File: src/rtl/ex16b_pkg.sv
// Shared constants for the ex16b execute stage: widths, opcodes and FSM states.
package ex16b_pkg;

  localparam int unsigned Width    = 16;
  localparam int unsigned RdW      = 2;
  localparam int unsigned MulIters = 16;

  localparam logic [2:0] OpAdd = 3'd0;
  localparam logic [2:0] OpSub = 3'd1;
  localparam logic [2:0] OpAnd = 3'd2;
  localparam logic [2:0] OpOr  = 3'd3;
  localparam logic [2:0] OpXor = 3'd4;
  localparam logic [2:0] OpShl = 3'd5;
  localparam logic [2:0] OpShr = 3'd6;
  localparam logic [2:0] OpMul = 3'd7;

  typedef enum logic {StIdle, StMul} state_e;

endpackage

File: src/rtl/ex16b_unit_mul_seq.sv
// Iterative shift-add multiplier (low Width bits). done_o is combinational on the last
// iteration so the caller can capture prod_o on the same edge that ends the sequence.
module ex16b_mul_seq
  import ex16b_pkg::*;
(
  input  logic             clk_i,
  input  logic             rst_i,
  input  logic             start_i,
  input  logic [Width-1:0] a_i,
  input  logic [Width-1:0] b_i,
  output logic             done_o,
  output logic [Width-1:0] prod_o
);

  localparam logic [3:0] LastIter = 4'(MulIters - 1);

  logic             run_q;
  logic [3:0]       cnt_q;
  logic [Width-1:0] acc_q, acc_d, mcand_q, mplier_q;

  always_comb begin
    acc_d = acc_q;
    if (mplier_q[0]) acc_d = acc_q + mcand_q;
  end

  always_ff @(posedge clk_i) begin
    if (rst_i) begin
      run_q    <= 1'b0;
      cnt_q    <= '0;
      acc_q    <= '0;
      mcand_q  <= '0;
      mplier_q <= '0;
    end else if (start_i) begin
      run_q    <= 1'b1;
      cnt_q    <= '0;
      acc_q    <= '0;
      mcand_q  <= a_i;
      mplier_q <= b_i;
    end else if (run_q) begin
      acc_q    <= acc_d;
      mcand_q  <= mcand_q << 1;
      mplier_q <= mplier_q >> 1;
      cnt_q    <= cnt_q + 4'd1;
      if (cnt_q == LastIter) run_q <= 1'b0;
    end
  end

  assign done_o = run_q && (cnt_q == LastIter);
  assign prod_o = acc_d;

endmodule

File: src/rtl/ex16b_unit.sv
// Execute/writeback stage of the 16-bit datapath: ALU, shifter and optional iterative MUL.
// Define EX16B_MUL_EN to build the multiplier; otherwise op 7 is a one-cycle no-op.
module ex16b_unit
  import ex16b_pkg::*;
(
  input  logic             clk_i,
  input  logic             rst_i,
  input  logic             in_valid_i,
  output logic             in_ready_o,
  input  logic [2:0]       op_i,
  input  logic [Width-1:0] opa_i,
  input  logic [Width-1:0] opb_i,
  input  logic [RdW-1:0]   rd_i,
  output logic             wb_en_o,
  output logic [RdW-1:0]   wb_rd_o,
  output logic [Width-1:0] wb_data_o,
  output logic             flag_z_o,
  output logic             flag_c_o,
  output logic             busy_o,
  inout  wire              dvdd_io,
  inout  wire              dgnd_io
);

  state_e           state_q;
  logic             accept;
  logic [Width:0]   ext_res;
  logic [Width-1:0] alu_res;
  logic             alu_c;
  logic             unused_supply;

  assign unused_supply = dvdd_io ^ dgnd_io;

  assign in_ready_o = (state_q == StIdle) && !rst_i;
  assign accept     = in_valid_i && in_ready_o;

  always_comb begin
    ext_res = '0;
    alu_res = '0;
    alu_c   = 1'b0;
    unique case (op_i)
      OpAdd: begin
        ext_res = {1'b0, opa_i} + {1'b0, opb_i};
        {alu_c, alu_res} = ext_res;
      end
      OpSub: begin
        ext_res = {1'b0, opa_i} - {1'b0, opb_i};
        {alu_c, alu_res} = ext_res;
      end
      OpAnd: alu_res = opa_i & opb_i;
      OpOr:  alu_res = opa_i | opb_i;
      OpXor: alu_res = opa_i ^ opb_i;
      // Widened by one bit so the last bit shifted out lands in the carry slot.
      OpShl: begin
        ext_res = {1'b0, opa_i} << opb_i[3:0];
        {alu_c, alu_res} = ext_res;
      end
      OpShr: begin
        ext_res = {opa_i, 1'b0} >> opb_i[3:0];
        {alu_res, alu_c} = ext_res;
      end
      default: ;
    endcase
  end

`ifdef EX16B_MUL_EN
  logic             mul_done;
  logic [Width-1:0] mul_prod;
  logic [RdW-1:0]   mul_rd_q;

  ex16b_mul_seq u_mul (
    .clk_i   (clk_i),
    .rst_i   (rst_i),
    .start_i (accept && (op_i == OpMul)),
    .a_i     (opa_i),
    .b_i     (opb_i),
    .done_o  (mul_done),
    .prod_o  (mul_prod)
  );

  assign busy_o = (state_q == StMul);
`else
  assign busy_o = 1'b0;
`endif

  always_ff @(posedge clk_i) begin
    if (rst_i) begin
      state_q   <= StIdle;
      wb_en_o   <= 1'b0;
      wb_rd_o   <= '0;
      wb_data_o <= '0;
      flag_z_o  <= 1'b0;
      flag_c_o  <= 1'b0;
`ifdef EX16B_MUL_EN
      mul_rd_q  <= '0;
`endif
    end else begin
      wb_en_o <= 1'b0;
      unique case (state_q)
        StIdle: begin
          if (accept) begin
            if (op_i == OpMul) begin
`ifdef EX16B_MUL_EN
              state_q  <= StMul;
              mul_rd_q <= rd_i;
`endif
            end else begin
              wb_en_o   <= 1'b1;
              wb_rd_o   <= rd_i;
              wb_data_o <= alu_res;
              flag_z_o  <= (alu_res == '0);
              flag_c_o  <= alu_c;
            end
          end
        end
        StMul: begin
`ifdef EX16B_MUL_EN
          if (mul_done) begin
            state_q   <= StIdle;
            wb_en_o   <= 1'b1;
            wb_rd_o   <= mul_rd_q;
            wb_data_o <= mul_prod;
            flag_z_o  <= (mul_prod == '0);
            flag_c_o  <= 1'b0;
          end
`else
          state_q <= StIdle;
`endif
        end
      endcase
    end
  end

endmodule
File: config.mk
export PLATFORM = ihp-sg13g2
export DESIGN_NAME = ex16b_unit
export DESIGN_NICKNAME = d
export VERILOG_FILES = /design/src/rtl/ex16b_pkg.sv /design/src/rtl/ex16b_unit_mul_seq.sv /design/src/rtl/ex16b_unit.sv
export SDC_FILE = /design/constraint.sdc
export NUM_CORES = 1
export LEC_CHECK = 0
export BUFFER_PORTS_ARGS = -buffer_cell sg13g2_buf_2
export CAP_MARGIN = 10
export CORE_MARGIN = 18
export CORE_UTILIZATION = 45
export DETAILED_ROUTE_END_ITERATION = 10
export GPL_ROUTABILITY_DRIVEN = 0
export GPL_TIMING_DRIVEN = 0
export HOLD_SLACK_MARGIN = 0.15
export PLACE_DENSITY = 0.72
export SYNTH_ARGS = -nofsm -noshare
export SYNTH_HDL_FRONTEND = slang
export SYNTH_SLANG_ARGS = --single-unit
File: constraint.sdc
create_clock -name clk_i -period 2.65 [get_ports clk_i]
set_input_delay 0.3975 -clock clk_i [delete_from_list [all_inputs] [get_ports clk_i]]
set_output_delay 0.3975 -clock clk_i [all_outputs]
set_load 0.05 [all_outputs]
**Yosys cells after proc, flatten, opt, wreduce, memory -nomap -nowiden**

Cells that the tools add are included.

- Output and inout port bits: 25
- Logic and storage cells: 30
- Register bits after elaboration: 21
- Input port bits: 40

- Bitwise logic cells: 5
- Reduce and logical (&&, ||, !) cells: 6
- Shift-type cells: 2
- Eq/ne operators: 7
- Multiplexer cells: 3
- $add $sub $neg: 2

Operator list:

| operator | count |
|---|---|
| case mux 16 bit (7 select lines) | 1 |
| adder 16 x 16 -> 17 bit | 1 |
| left shift 16 x 4 -> 17 bit | 1 |
| right shift 17 x 4 -> 17 bit | 1 |
| subtractor 16 x 16 -> 17 bit | 1 |
| AND 16 bit | 1 |
| logical NOT 16 bit | 1 |
| OR 16 bit | 1 |
| XOR 16 bit | 1 |
| equality test 3 bit, second input constant | 4 |
| equality test 3 x 2 -> 1 bit, second input constant | 2 |
| case mux 1 bit (4 select lines) | 1 |
| equality test 3 x 1 -> 1 bit, second input constant | 1 |
| logical NOT 3 bit | 1 |
| inverter 1 bit | 2 |
| AND reduction 2 bit | 1 |
| OR reduction 2 bit | 1 |
| logical AND 1 bit | 1 |
| logical NOT 1 bit | 1 |
| 2-to-1 mux 1 bit | 1 |

**Logic depth before layout (Yosys ltp)**

Gate-level depths: netlist of run 1.

- Word-level depth: 4
- Mapped depth: 15
- Mapped depth without buffers: 11

**Least setup slack after synthesis of run 1**

No wires, ideal clock.

- Kind: input -> register
- Start point: input opb_i[0]
- End point: register flag_z_o
- Required time: 2.522 ns
- Setup time: 0.128 ns
- Buffers on the path: 4
- Slack: 0.554 ns
- Cell stages on the path: 15
- Arrival time: 1.967 ns
- Cells stage by stage: buf_16 > a21oi_2 > o21ai_1 > buf_2 > a221oi_1 > buf_4 > o21ai_1 > buf_2 > nand4_1 > nand4_1 > a21o_1 > a21oi_1 > mux2_1 > or3_1 > o21ai_1

- Longest elaborated chain between the ends: 3
- Elaborated cells on any way between the ends: 9
- Classes of those cells: add/sub (2); shift (2); mux (1); bitwise (3); reduce/logical (1)

RTL lines:

| element | RTL line | source |
|---|---|---|
| start, declared | ex16b_unit.sv:12 | `input logic [Width-1:0] opb_i,` |
| subtractor 16 x 16 -> 17 bit, or another cell as far along | ex16b_unit.sv:46 | `ext_res = {1'b0, opa_i} - {1'b0, opb_i};` |
| case mux 16 bit (7 select lines) * | ex16b_unit.sv:40 | `unique case (op_i)` |
| logical NOT 16 bit * | ex16b_unit.sv:110 | `flag_z_o <= (alu_res == '0);` |
| end signal, assigned | ex16b_unit.sv:110 |  |
| end, declared | ex16b_unit.sv:17 | `output logic flag_z_o,` |

Mark *: on every way between the ends. The rest lies on a longest branch, timed or not.
A chain may end at the register's enable or synchronous reset.

**Worst setup path after layout of run 1**

Same ends and word-level chain as after synthesis.

==> results of run 1 <==
[Yosys cell counts, drive strengths merged (3+ instances only)]
master   n  area, sq um
a21o    16        203.2
a21oi   58        542.5
a221oi  28        406.4
a22oi   21        227.8
and2    21        190.5
and3     7        88.91
buf     87        910.8
dfrbpq  21         1029
inv     29        166.9
mux2    42        762.0
mux4    21        800.2
nand2   79        577.0
nand2b  20        203.2
nand3   32        290.3
nand3b   5        63.50
nand4   23        250.4
nor2    98        714.9
nor2b   24        225.0
nor3    47        448.2
nor4     9        108.9
o21ai   73        662.3
or2     12        108.9
or4      3        43.55
xnor2   13        188.7
xor2     6        87.09
[power groups by stage]
stage / sequential [uW] / clock [uW] / combinational, uW
floorplan: 507 / 0 / 458
global placement: 468 / 0 / 659
detailed placement: 469 / 0 / 691
CTS: 465 / 231 / 705
global route: 467 / 241 / 795
finish: 465 / 228 / 739
[layer usage]
metal   global-route usage, %  share of wire, %  up-vias
Metal5                      0              0.73        -
Metal4                 0.9703                12       27
Metal3                  18.45                45      482
Metal2                  29.70                43     3142
Metal1                      -                 -     3162
[cells by family (layout without fill, tap and decap cells)]
| family | Yosys count | in the layout | share of synthesized area, % |
|---|---|---|---|
| and+or+nand+nor | 383 | 383 | 35.86 |
| AOI/OAI and AO/OA | 196 | 196 | 21.83 |
| buffers and inverters | 116 | 245 | 11.52 |
| muxes | 63 | 63 | 16.70 |
| DFF | 21 | 21 | 11.00 |
| xor gates and xnor gates | 19 | 19 | 2.948 |
| other | 2 | 22 | 0.1551 |
[metrics by stage]
| step | setup TNS (ns) | setup WS, ns | instance area (sq um) | std cells |
|---|---|---|---|---|
| 3_5_place_dp | -2.402 | -0.8027 | 10310 | 922 |
| 4_1_cts | 0 | 0.007083 | 10560 | 938 |
| 3_3_place_gp | 0 | 0.02510 | 9829 | 856 |
| 6_report | 0 | 0.1153 | 10710 | 949 |
| 2_1_floorplan | 0 | 0.5544 | 9502 | 820 |
| 5_1_grt | -0.01190 | -0.01190 | 10710 | 949 |
[worst max-delay path, stage by stage]
cell and delay [ns]:
buf_16 0.05, buf_4 0.12, buf_8 0.10, buf_8 0.09, buf_4 0.12, buf_8 0.10
mux4_1 0.30, a221oi_1 0.19, nand3_1 0.14, buf_1 0.10, nor4_2 0.14, nand2b_1 0.09
o21ai_1 0.08, nand4_1 0.17, nor4_2 0.15, nand3_1 0.13, o21ai_1 0.09
[final timing paths]
kind / endpoint / slack [ns]
setup reg to reg: wb_data_o[3] / 2.16
setup / recovery: flag_z_o / 0.12
hold reg to reg: flag_z_o / 0.30
hold / removal: flag_z_o / 0.30
[sequential cells by signal, indices dropped and copies added, names as in the netlist]
register and cells:
flag_c_o 1, wb_en_o 1, wb_data_o 16, wb_rd_o 2, flag_z_o 1
[area by class of cell]
type                            count  area [sq um]
Buffer                             87         919.9
Clock buffer                        5         117.9
Clock inverter                      3         16.33
Fill cell                        1257          9360
Inverter                           29         166.9
Multi-Input combinational cell    661          7274
Sequential cell                    21          1029
Tie cell                           22         159.7
Timing Repair Buffer              121          1029
[repair_timing]
action | in CTS | in global routing
hold endpoints to repair | 0 | 0
endpoints found under the setup margin | 6 | 2
gates resized for setup | 11 | 15
setup buffers | 8 | 11
pin swaps | 6 | 9
==> flow_metrics.tcl, run 1 <==
set metrics [dict create \
    vias 6813 \
    post-route-drc-count 0 \
    critPathLaunch "opb_i[0]" \
    io_buffer_count 36 \
    clock_latency_ns 0.14 \
    drt_wl_total_um 29670 \
    holdBufCountCts 0 \
    drtPass1Iterations 5 \
    fp.dieH_um 180.2 \
    skew_ns 0 \
    worst-slew-pin-transition_ns 0.4283 \
    leakage_uw 0.6258 \
    combPwrFrac_pct 51.6 \
    setup_viol 0 \
    clk_pin_slew_ns 0.03 \
    cellPowerDensity_nw_per_um2 133.7 \
    routed-wl-metal3_um 13250 \
    drive_above_1_share_pct 12.64 \
    netlist_area_sq_um 9357 \
    diodes 0 \
    total_power_uw 1432 \
    wire_per_inst_um 31.26 \
    ff2ff_path_depth 3 \
    status "finished clean" \
    grt_pass1_vias 6345 \
    route.metal4.wl_um 3529 \
    grt_usage_pct 11.92 \
    final_common_cell "buf_1" \
    taps 0 \
    die_w_um 180.2 \
    syn_to_final_growth_pct 14.48 \
    metal2Wirelength_um 12670 \
    synth_warnings 1 \
    peakVddDrop_v 0.002562 \
    cts_tree "built" \
    worstHoldStart "flag_z_o" \
    synth_cells 800 \
    post-route-period-util_pct 95.65 \
    ctsLongestPathBuffers 2 \
    max_freq_ghz 0.3945 \
    cp-end-kind "flip-flop" \
    p_int_uw 898.1 \
    power.share.clock_pct 15.9 \
    untimed_endpoints 2 \
    drtIter0Drc 761 \
    netSwitchingFraction_pct 37.25 \
    grt_max_degree 9 \
    vias_per_cell 7.179 \
    clock-sinks 21 \
    synth_flop_cell "dfrbpq_1" \
    worstPathRequired_ns 2.67 \
    drv_cap 0 \
    hold_violations 0 \
    overflow 0 \
    slew_viol_final 0 \
    ys_ff_latch 21 \
    fin_nets 990 \
    hold_path_class "reg -> reg" \
    ctsHtreeMaxLevel 2 \
    arrival_ns 2.55 \
    initial_core_util_pct 46.61 \
    timing.final.crit_period_ns 2.535 \
    dpl.hpwl_um 24530 \
    drv_fanout 0 \
    switching_power_uw 533.4 \
    core_sq_um 20070 \
    worstReg2RegStart "wb_data_o[3]" \
    grt_pass1_wl_um 45140 \
    synth-seq-area-share_pct 11.00 \
    max_slew_margin_pct 82.92 \
    critical_path_class "in -> reg" \
    cts_made_buffers 5 \
    final_util_pct 53.37 \
    grt_antenna_before_repair 0 \
    syn_avg_cell_area_sq_um 11.70 \
    design.die.area_sq_um 32470 \
    cp-start-kind "input pin" \
    seqPwrFrac_pct 32.5 \
    whs_ns 0.2966 \
    clockRootBuffer "buf_8" \
    synthDistinctLibCells 42 \
    ant_nets 0 \
    critPathMaxFanout 8 \
    holdPathStages 2 \
    rows 37 \
    io_pins 65 \
    final_cell_mix "buf_1 (116), nor2_1 (96), nand2_1 (78)" \
]
Power figures use the tool's default switching activity.
==> run 2: changes to the inputs <==
clock period = 3.3 ns   (was 2.65 ns; I/O delays follow)
==> flow_metrics.tcl, run 2 (same netlist as run 1, synthesis figures left out) <==
set metrics [dict create \
    core_sq_um 20070 \
    seqPwrFrac_pct 33.0 \
    slew_viol_final 0 \
    final_cell_mix "buf_1 (115), nor2_1 (97), nand2_1 (78)" \
    combPwrFrac_pct 50.8 \
    switching_power_uw 424.5 \
    ff_latch_area_sq_um 1029 \
    metal2Wirelength_um 12900 \
    holdBufCountCts 0 \
    io_buffer_count 36 \
    num-fill-cells 1259 \
    ctsLongestPathBuffers 2 \
    cpLargestDelayFamily "buffers and inverters" \
    drv_cap 0 \
    fp.dieH_um 180.2 \
    largest_register_ffs 16 \
    initial_core_util_pct 46.61 \
    diodes 0 \
    hold_path_class "reg -> reg" \
    cp-end-kind "flip-flop" \
    ant_nets 0 \
    cellPowerDensity_nw_per_um2 108.0 \
    setup_viol 0 \
    clk_pin_slew_ns 0.03 \
    grt_pass1_wl_um 45090 \
    clock_latency_ns 0.14 \
    peakVddDrop_v 0.002057 \
    leakage_uw 0.6383 \
    untimed_endpoints 2 \
    max_freq_ghz 0.3212 \
    post-route-period-util_pct 94.34 \
    max_slew_margin_pct 82.39 \
    critPathMaxFanout 8 \
    arrival_ns 3.13 \
    critical_path_class "in -> reg" \
    grt_antenna_before_repair 0 \
    overflow 0 \
    drtPass1Iterations 5 \
    vias 6778 \
    p_int_uw 706.7 \
    worstPathRequired_ns 3.31 \
    regMostFlops "wb_data_o" \
    dpl.hpwl_um 24530 \
    clockRootBuffer "buf_8" \
    dp.cells 922 \
    cp-start-kind "input pin" \
    route.metal4.wl_um 3227 \
    taps 0 \
    worst-slew-pin-transition_ns 0.4416 \
    grt_pass1_vias 6318 \
    drtIter0Drc 799 \
    reg_top3 "wb_data_o: 16 flops, wb_rd_o: 2 flops" \
    cpMaxStageDelayCell "mux4_1" \
    multi_input_area_sq_um 7254 \
    stdcell_count 932 \
    cts_tree "built" \
    drive_above_1_share_pct 10.84 \
    drv_fanout 0 \
    power.share.clock_pct 16.2 \
    grt_usage_pct 11.91 \
    drt_wl_total_um 29580 \
    io_pins 65 \
    fin_nets 973 \
    syn_to_final_growth_pct 12.00 \
    wire_per_inst_um 31.74 \
    whs_ns 0.2964 \
    cp_cell_sequence "buf_16, buf_1, buf_4, buf_2, buf_4, buf_2, mux4_1, mux2_1, a221oi_1, nand4_1, nor4_2, nand4_1, nor4_2, nand3_1, o21ai_1" \
    cts_made_buffers 5 \
    rows 37 \
    final_common_cell "buf_1" \
    critical-path-max-stage-delay_ns 0.32 \
    design.die.area_sq_um 32470 \
    ctsHtreeMaxLevel 2 \
    final_util_pct 52.21 \
    hold_violations 0 \
    skew_ns 0 \
    routed-wl-metal3_um 13300 \
    grt_max_degree 9 \
    vias_per_cell 7.273 \
    status "finished clean" \
    netSwitchingFraction_pct 37.51 \
    timing.final.crit_period_ns 3.113 \
    die_w_um 180.2 \
    post-route-drc-count 0 \
    cp.buffers_inverters 6 \
    clock-sinks 21 \
    pre_cts_ws_ns -0.2502 \
    setup_ws_ns 0.1868 \
    rsz0062_at_grt "false" \
]
-- run 2: cell count changes in the layout (fill, tap and decap cells not counted), sizes merged --
cell,delta
buf,-17
-- run 2: routing by layer --
metal	global-route usage (%)	vias to the layer above	part of all wire, %
Metal1	-	3129	-
Metal2	29.52	3162	44
Metal3	18.52	468	45
Metal4	0.9977	19	11
Metal5	0	-	0.53
-- run 2: layout make-up --
type | instances | area share, %
multi-input combinational | 661 | 69.22
sequential | 21 | 9.816
buffer | 87 | 8.691
timing repair buffer | 104 | 7.877
inverter | 29 | 1.593
tie | 22 | 1.524
clock buffer | 5 | 1.125
clock inverter | 3 | 0.1558
-- run 2: per-stage QoR --
step	instance area (sq um)	TNS, ns	total power (uW)
6_report	10480	0	1132
5_1_grt	10480	0	1187
4_1_cts	10450	0	1117
3_5_place_dp	10310	-0.2502	931.4
3_3_place_gp	9829	0	904.5
2_1_floorplan	9502	0	774.6
-- run 2: path summary, 6_finish.rpt --
kind	start	to	slack, ns	cells past startpoint
worst max-delay path	opb_i[0]	flag_z_o	0.19	15
worst min register to register	flag_z_o	flag_z_o	0.30	2
worst min-delay path	flag_z_o	flag_z_o	0.30	2
worst max register to register	wb_data_o[3]	wb_data_o[3]	2.81	3
-- run 2: power by group through the flow --
stage	Sequential (uW)	Combinational (uW)	Clock, uW
finish	373	575	183
global route	375	618	194
CTS	374	558	186
detailed placement	376	555	0
global placement	376	529	0
floorplan	407	368	0
-- run 2: repair_timing --
action                                  CTS  global route
pin swaps                                 0             2
setup buffers                             0             2
endpoints found under the setup margin    1             1
gates resized for setup                   2             2
-- run 2: worst min-delay path: stages (launching register included) --
cell	delay, ns
dfrbpq_1	0.18
nand3_1	0.04
o21ai_1	0.04
==> run 3: changes to the inputs <==
GPL_ROUTABILITY_DRIVEN = default   (was 0)
PLACE_DENSITY = 0.74   (was 0.72)
SYNTH_HIERARCHICAL = 1   (was default)
==> flow_metrics.tcl, run 3 <==
set metrics [dict create \
    hold_violations 0 \
    rows 37 \
    gp_congestion 0.5712 \
    untimed_endpoints 2 \
    worstReg2RegStart "wb_data_o[3]" \
    synth_area_leaders "dfrbpq_1 (11%), mux4_1 (8.6%), mux2_1 (8.1%)" \
    overflow 0 \
    core_sq_um 20070 \
    switching_power_uw 420.7 \
    top_usage_layer "Metal2" \
    dpl.hpwl_um 24130 \
    grt_pass1_wl_um 44230 \
    synth_cells 800 \
    post-route-drc-count 0 \
    final_cell_mix "buf_1 (114), nor2_1 (97), nand2_1 (78)" \
    max_slew_margin_pct 83.39 \
    peakVddDrop_v 0.001250 \
    clockRootBuffer "buf_8" \
    cellPowerDensity_nw_per_um2 107.7 \
    die_w_um 180.2 \
    num-fill-cells 1280 \
    use_metal3_pct 18.10 \
    combPwrFrac_pct 50.8 \
    synth_compound_area_share_pct 21.83 \
    worst-slew-pin-transition_ns 0.4165 \
    timing.final.crit_period_ns 3.139 \
    reg_top3 "wb_data_o: 16 flops, wb_rd_o: 2 flops" \
    grt_max_degree 9 \
    drive_above_1_share_pct 10.65 \
    vias_per_cell 7.260 \
    skew_ns 0 \
    hold_path_class "reg -> reg" \
    clock-sinks 21 \
    clk_pin_slew_ns 0.03 \
    largest_register_ffs 16 \
    design.die.area_sq_um 32470 \
    worstPathRequired_ns 3.31 \
    power.share.clock_pct 16.1 \
    vias 6752 \
    max_freq_ghz 0.3186 \
    synthDistinctLibCells 42 \
    ys_ff_latch 21 \
    synth_xor_area_share_pct 2.948 \
    finalSetupTns_ns 0 \
    fp.dieH_um 180.2 \
    grtUsagemetal2_pct 28.67 \
    taps 0 \
    synth_flop_cell "dfrbpq_1" \
    drv_fanout 0 \
    fin_nets 971 \
    final_common_cell "buf_1" \
    diodes 0 \
    final_util_pct 52.09 \
    synth-seq-area-share_pct 11.00 \
    synth_warnings 3 \
    ctsHtreeMaxLevel 2 \
    post-route-period-util_pct 95.12 \
    synth.largest_area_cell "dfrbpq_1" \
    critPathLaunch "opb_i[0]" \
    initial_core_util_pct 46.61 \
    cp-start-kind "input pin" \
    ctsLongestPathBuffers 2 \
    wire_per_inst_um 31.43 \
    cts_made_buffers 5 \
    synthTopCellsByCount "nor2_1 (97), nand2_1 (78), o21ai_1 (73), a21oi_1 (55), buf_1 (50)" \
    drt_wl_total_um 29230 \
    holdBufCountCts 0 \
    cts_tree "built" \
    synth_comb_area_leader "simple AND/OR/NAND/NOR gates" \
    status "finished clean" \
    drtPass1Iterations 5 \
    synth_top_area_share_pct 11.00 \
    rsz0062_at_grt "false" \
    yosys.area_share.simple_pct 35.86 \
    grt_pass1_vias 6287 \
    worstHoldStart "flag_z_o" \
    netSwitchingFraction_pct 37.34 \
    arrival_ns 3.15 \
    cp-end-kind "flip-flop" \
    leakage_uw 0.6371 \
    drtIter0Drc 922 \
    p_int_uw 705.3 \
    seqPwrFrac_pct 33.2 \
    slew_viol_final 0 \
    clock_latency_ns 0.14 \
    synthMuxAreaShare_pct 16.70 \
    metal4_usage_pct 1.148 \
    synth_most_common_cell "nor2_1" \
    io_pins 65 \
    netlist_area_sq_um 9357 \
    syn_avg_cell_area_sq_um 11.70 \
    setup_viol 0 \
    ant_nets 0 \
    io_buffer_count 36 \
    drv_cap 0 \
    critPathMaxFanout 8 \
    grt_usage_pct 11.67 \
    grt_antenna_before_repair 0 \
    syn_to_final_growth_pct 11.75 \
    critical_path_class "in -> reg" \
    regMostFlops "wb_data_o" \
]
-- run 3: per-stage QoR --
| stage | cells | power [uW] | worst slack [ns] | instance area (sq um) | hold slack [ns] |
|---|---|---|---|---|---|
| after floorplan | 820 | 774.6 | 1.107 | 9502 | 0.4158 |
| after global placement | 856 | 903.0 | 0.5771 | 9829 | 0.2839 |
| after detailed placement | 922 | 929.8 | -0.2370 | 10310 | 0.2835 |
| after CTS | 930 | 1114 | 0.09465 | 10450 | 0.2920 |
| after global routing | 930 | 1180 | 0.03445 | 10460 | 0.3039 |
| final | 930 | 1127 | 0.1610 | 10460 | 0.2875 |
-- run 3: cell families (layout without fill, tap and decap cells) --
kind of cell | after synthesis | count (layout)
other cells | 2 | 22
mux | 63 | 63
compound gates | 196 | 196
xor+xnor | 19 | 19
buf+inv | 116 | 226
simple gates | 383 | 383
flops | 21 | 21
-- run 3: worst paths after layout --
| kind | depth (start not counted) | slack [ns] | to |
|---|---|---|---|
| max | 16 | 0.16 | flag_z_o |
| min | 2 | 0.29 | flag_z_o |
| max reg2reg | 3 | 2.81 | wb_data_o[3] |
| min reg2reg | 2 | 0.29 | flag_z_o |
-- run 3: per-layer routing --
layer / part of all wire, % / routed length (um)
Metal5: 0.89 / 261
Metal4: 12 / 3428
Metal3: 44 / 12980
Metal2: 43 / 12560
-- run 3: cell type report --
type	instances	area [sq um]	share of cell area (%)
Multi-Input combinational cell	661	7247	69.30
Sequential cell	21	1029	9.839
Buffer	87	910.8	8.711
Timing Repair Buffer	102	809.2	7.739
Inverter	29	166.9	1.596
Tie cell	22	159.7	1.527
Clock buffer	5	117.9	1.128
Clock inverter	3	16.33	0.1562
-- run 3: timing repair --
action	CTS	global route
endpoints found under the setup margin	1	1
setup buffers	0	0
gates resized for setup	2	1
-- run 3: power by group through the flow --
stage,Combinational [uW],Clock (uW),Sequential (uW)
after floorplan,368,0,407
after global placement,527,0,376
after detailed placement,554,0,376
after CTS,556,184,374
after global routing,613,193,375
final,572,181,374
-- run 3: critical path: stages --
cell and delay [ns]:
buf_16 0.05, buf_1 0.21, buf_4 0.19, buf_2 0.18, buf_4 0.16, buf_2 0.20
mux4_1 0.35, mux2_1 0.19, a22oi_1 0.11, o21ai_1 0.07, or2_1 0.15, a221oi_1 0.26
nand4_1 0.20, nor4_2 0.13, nand3_1 0.12, o21ai_1 0.09
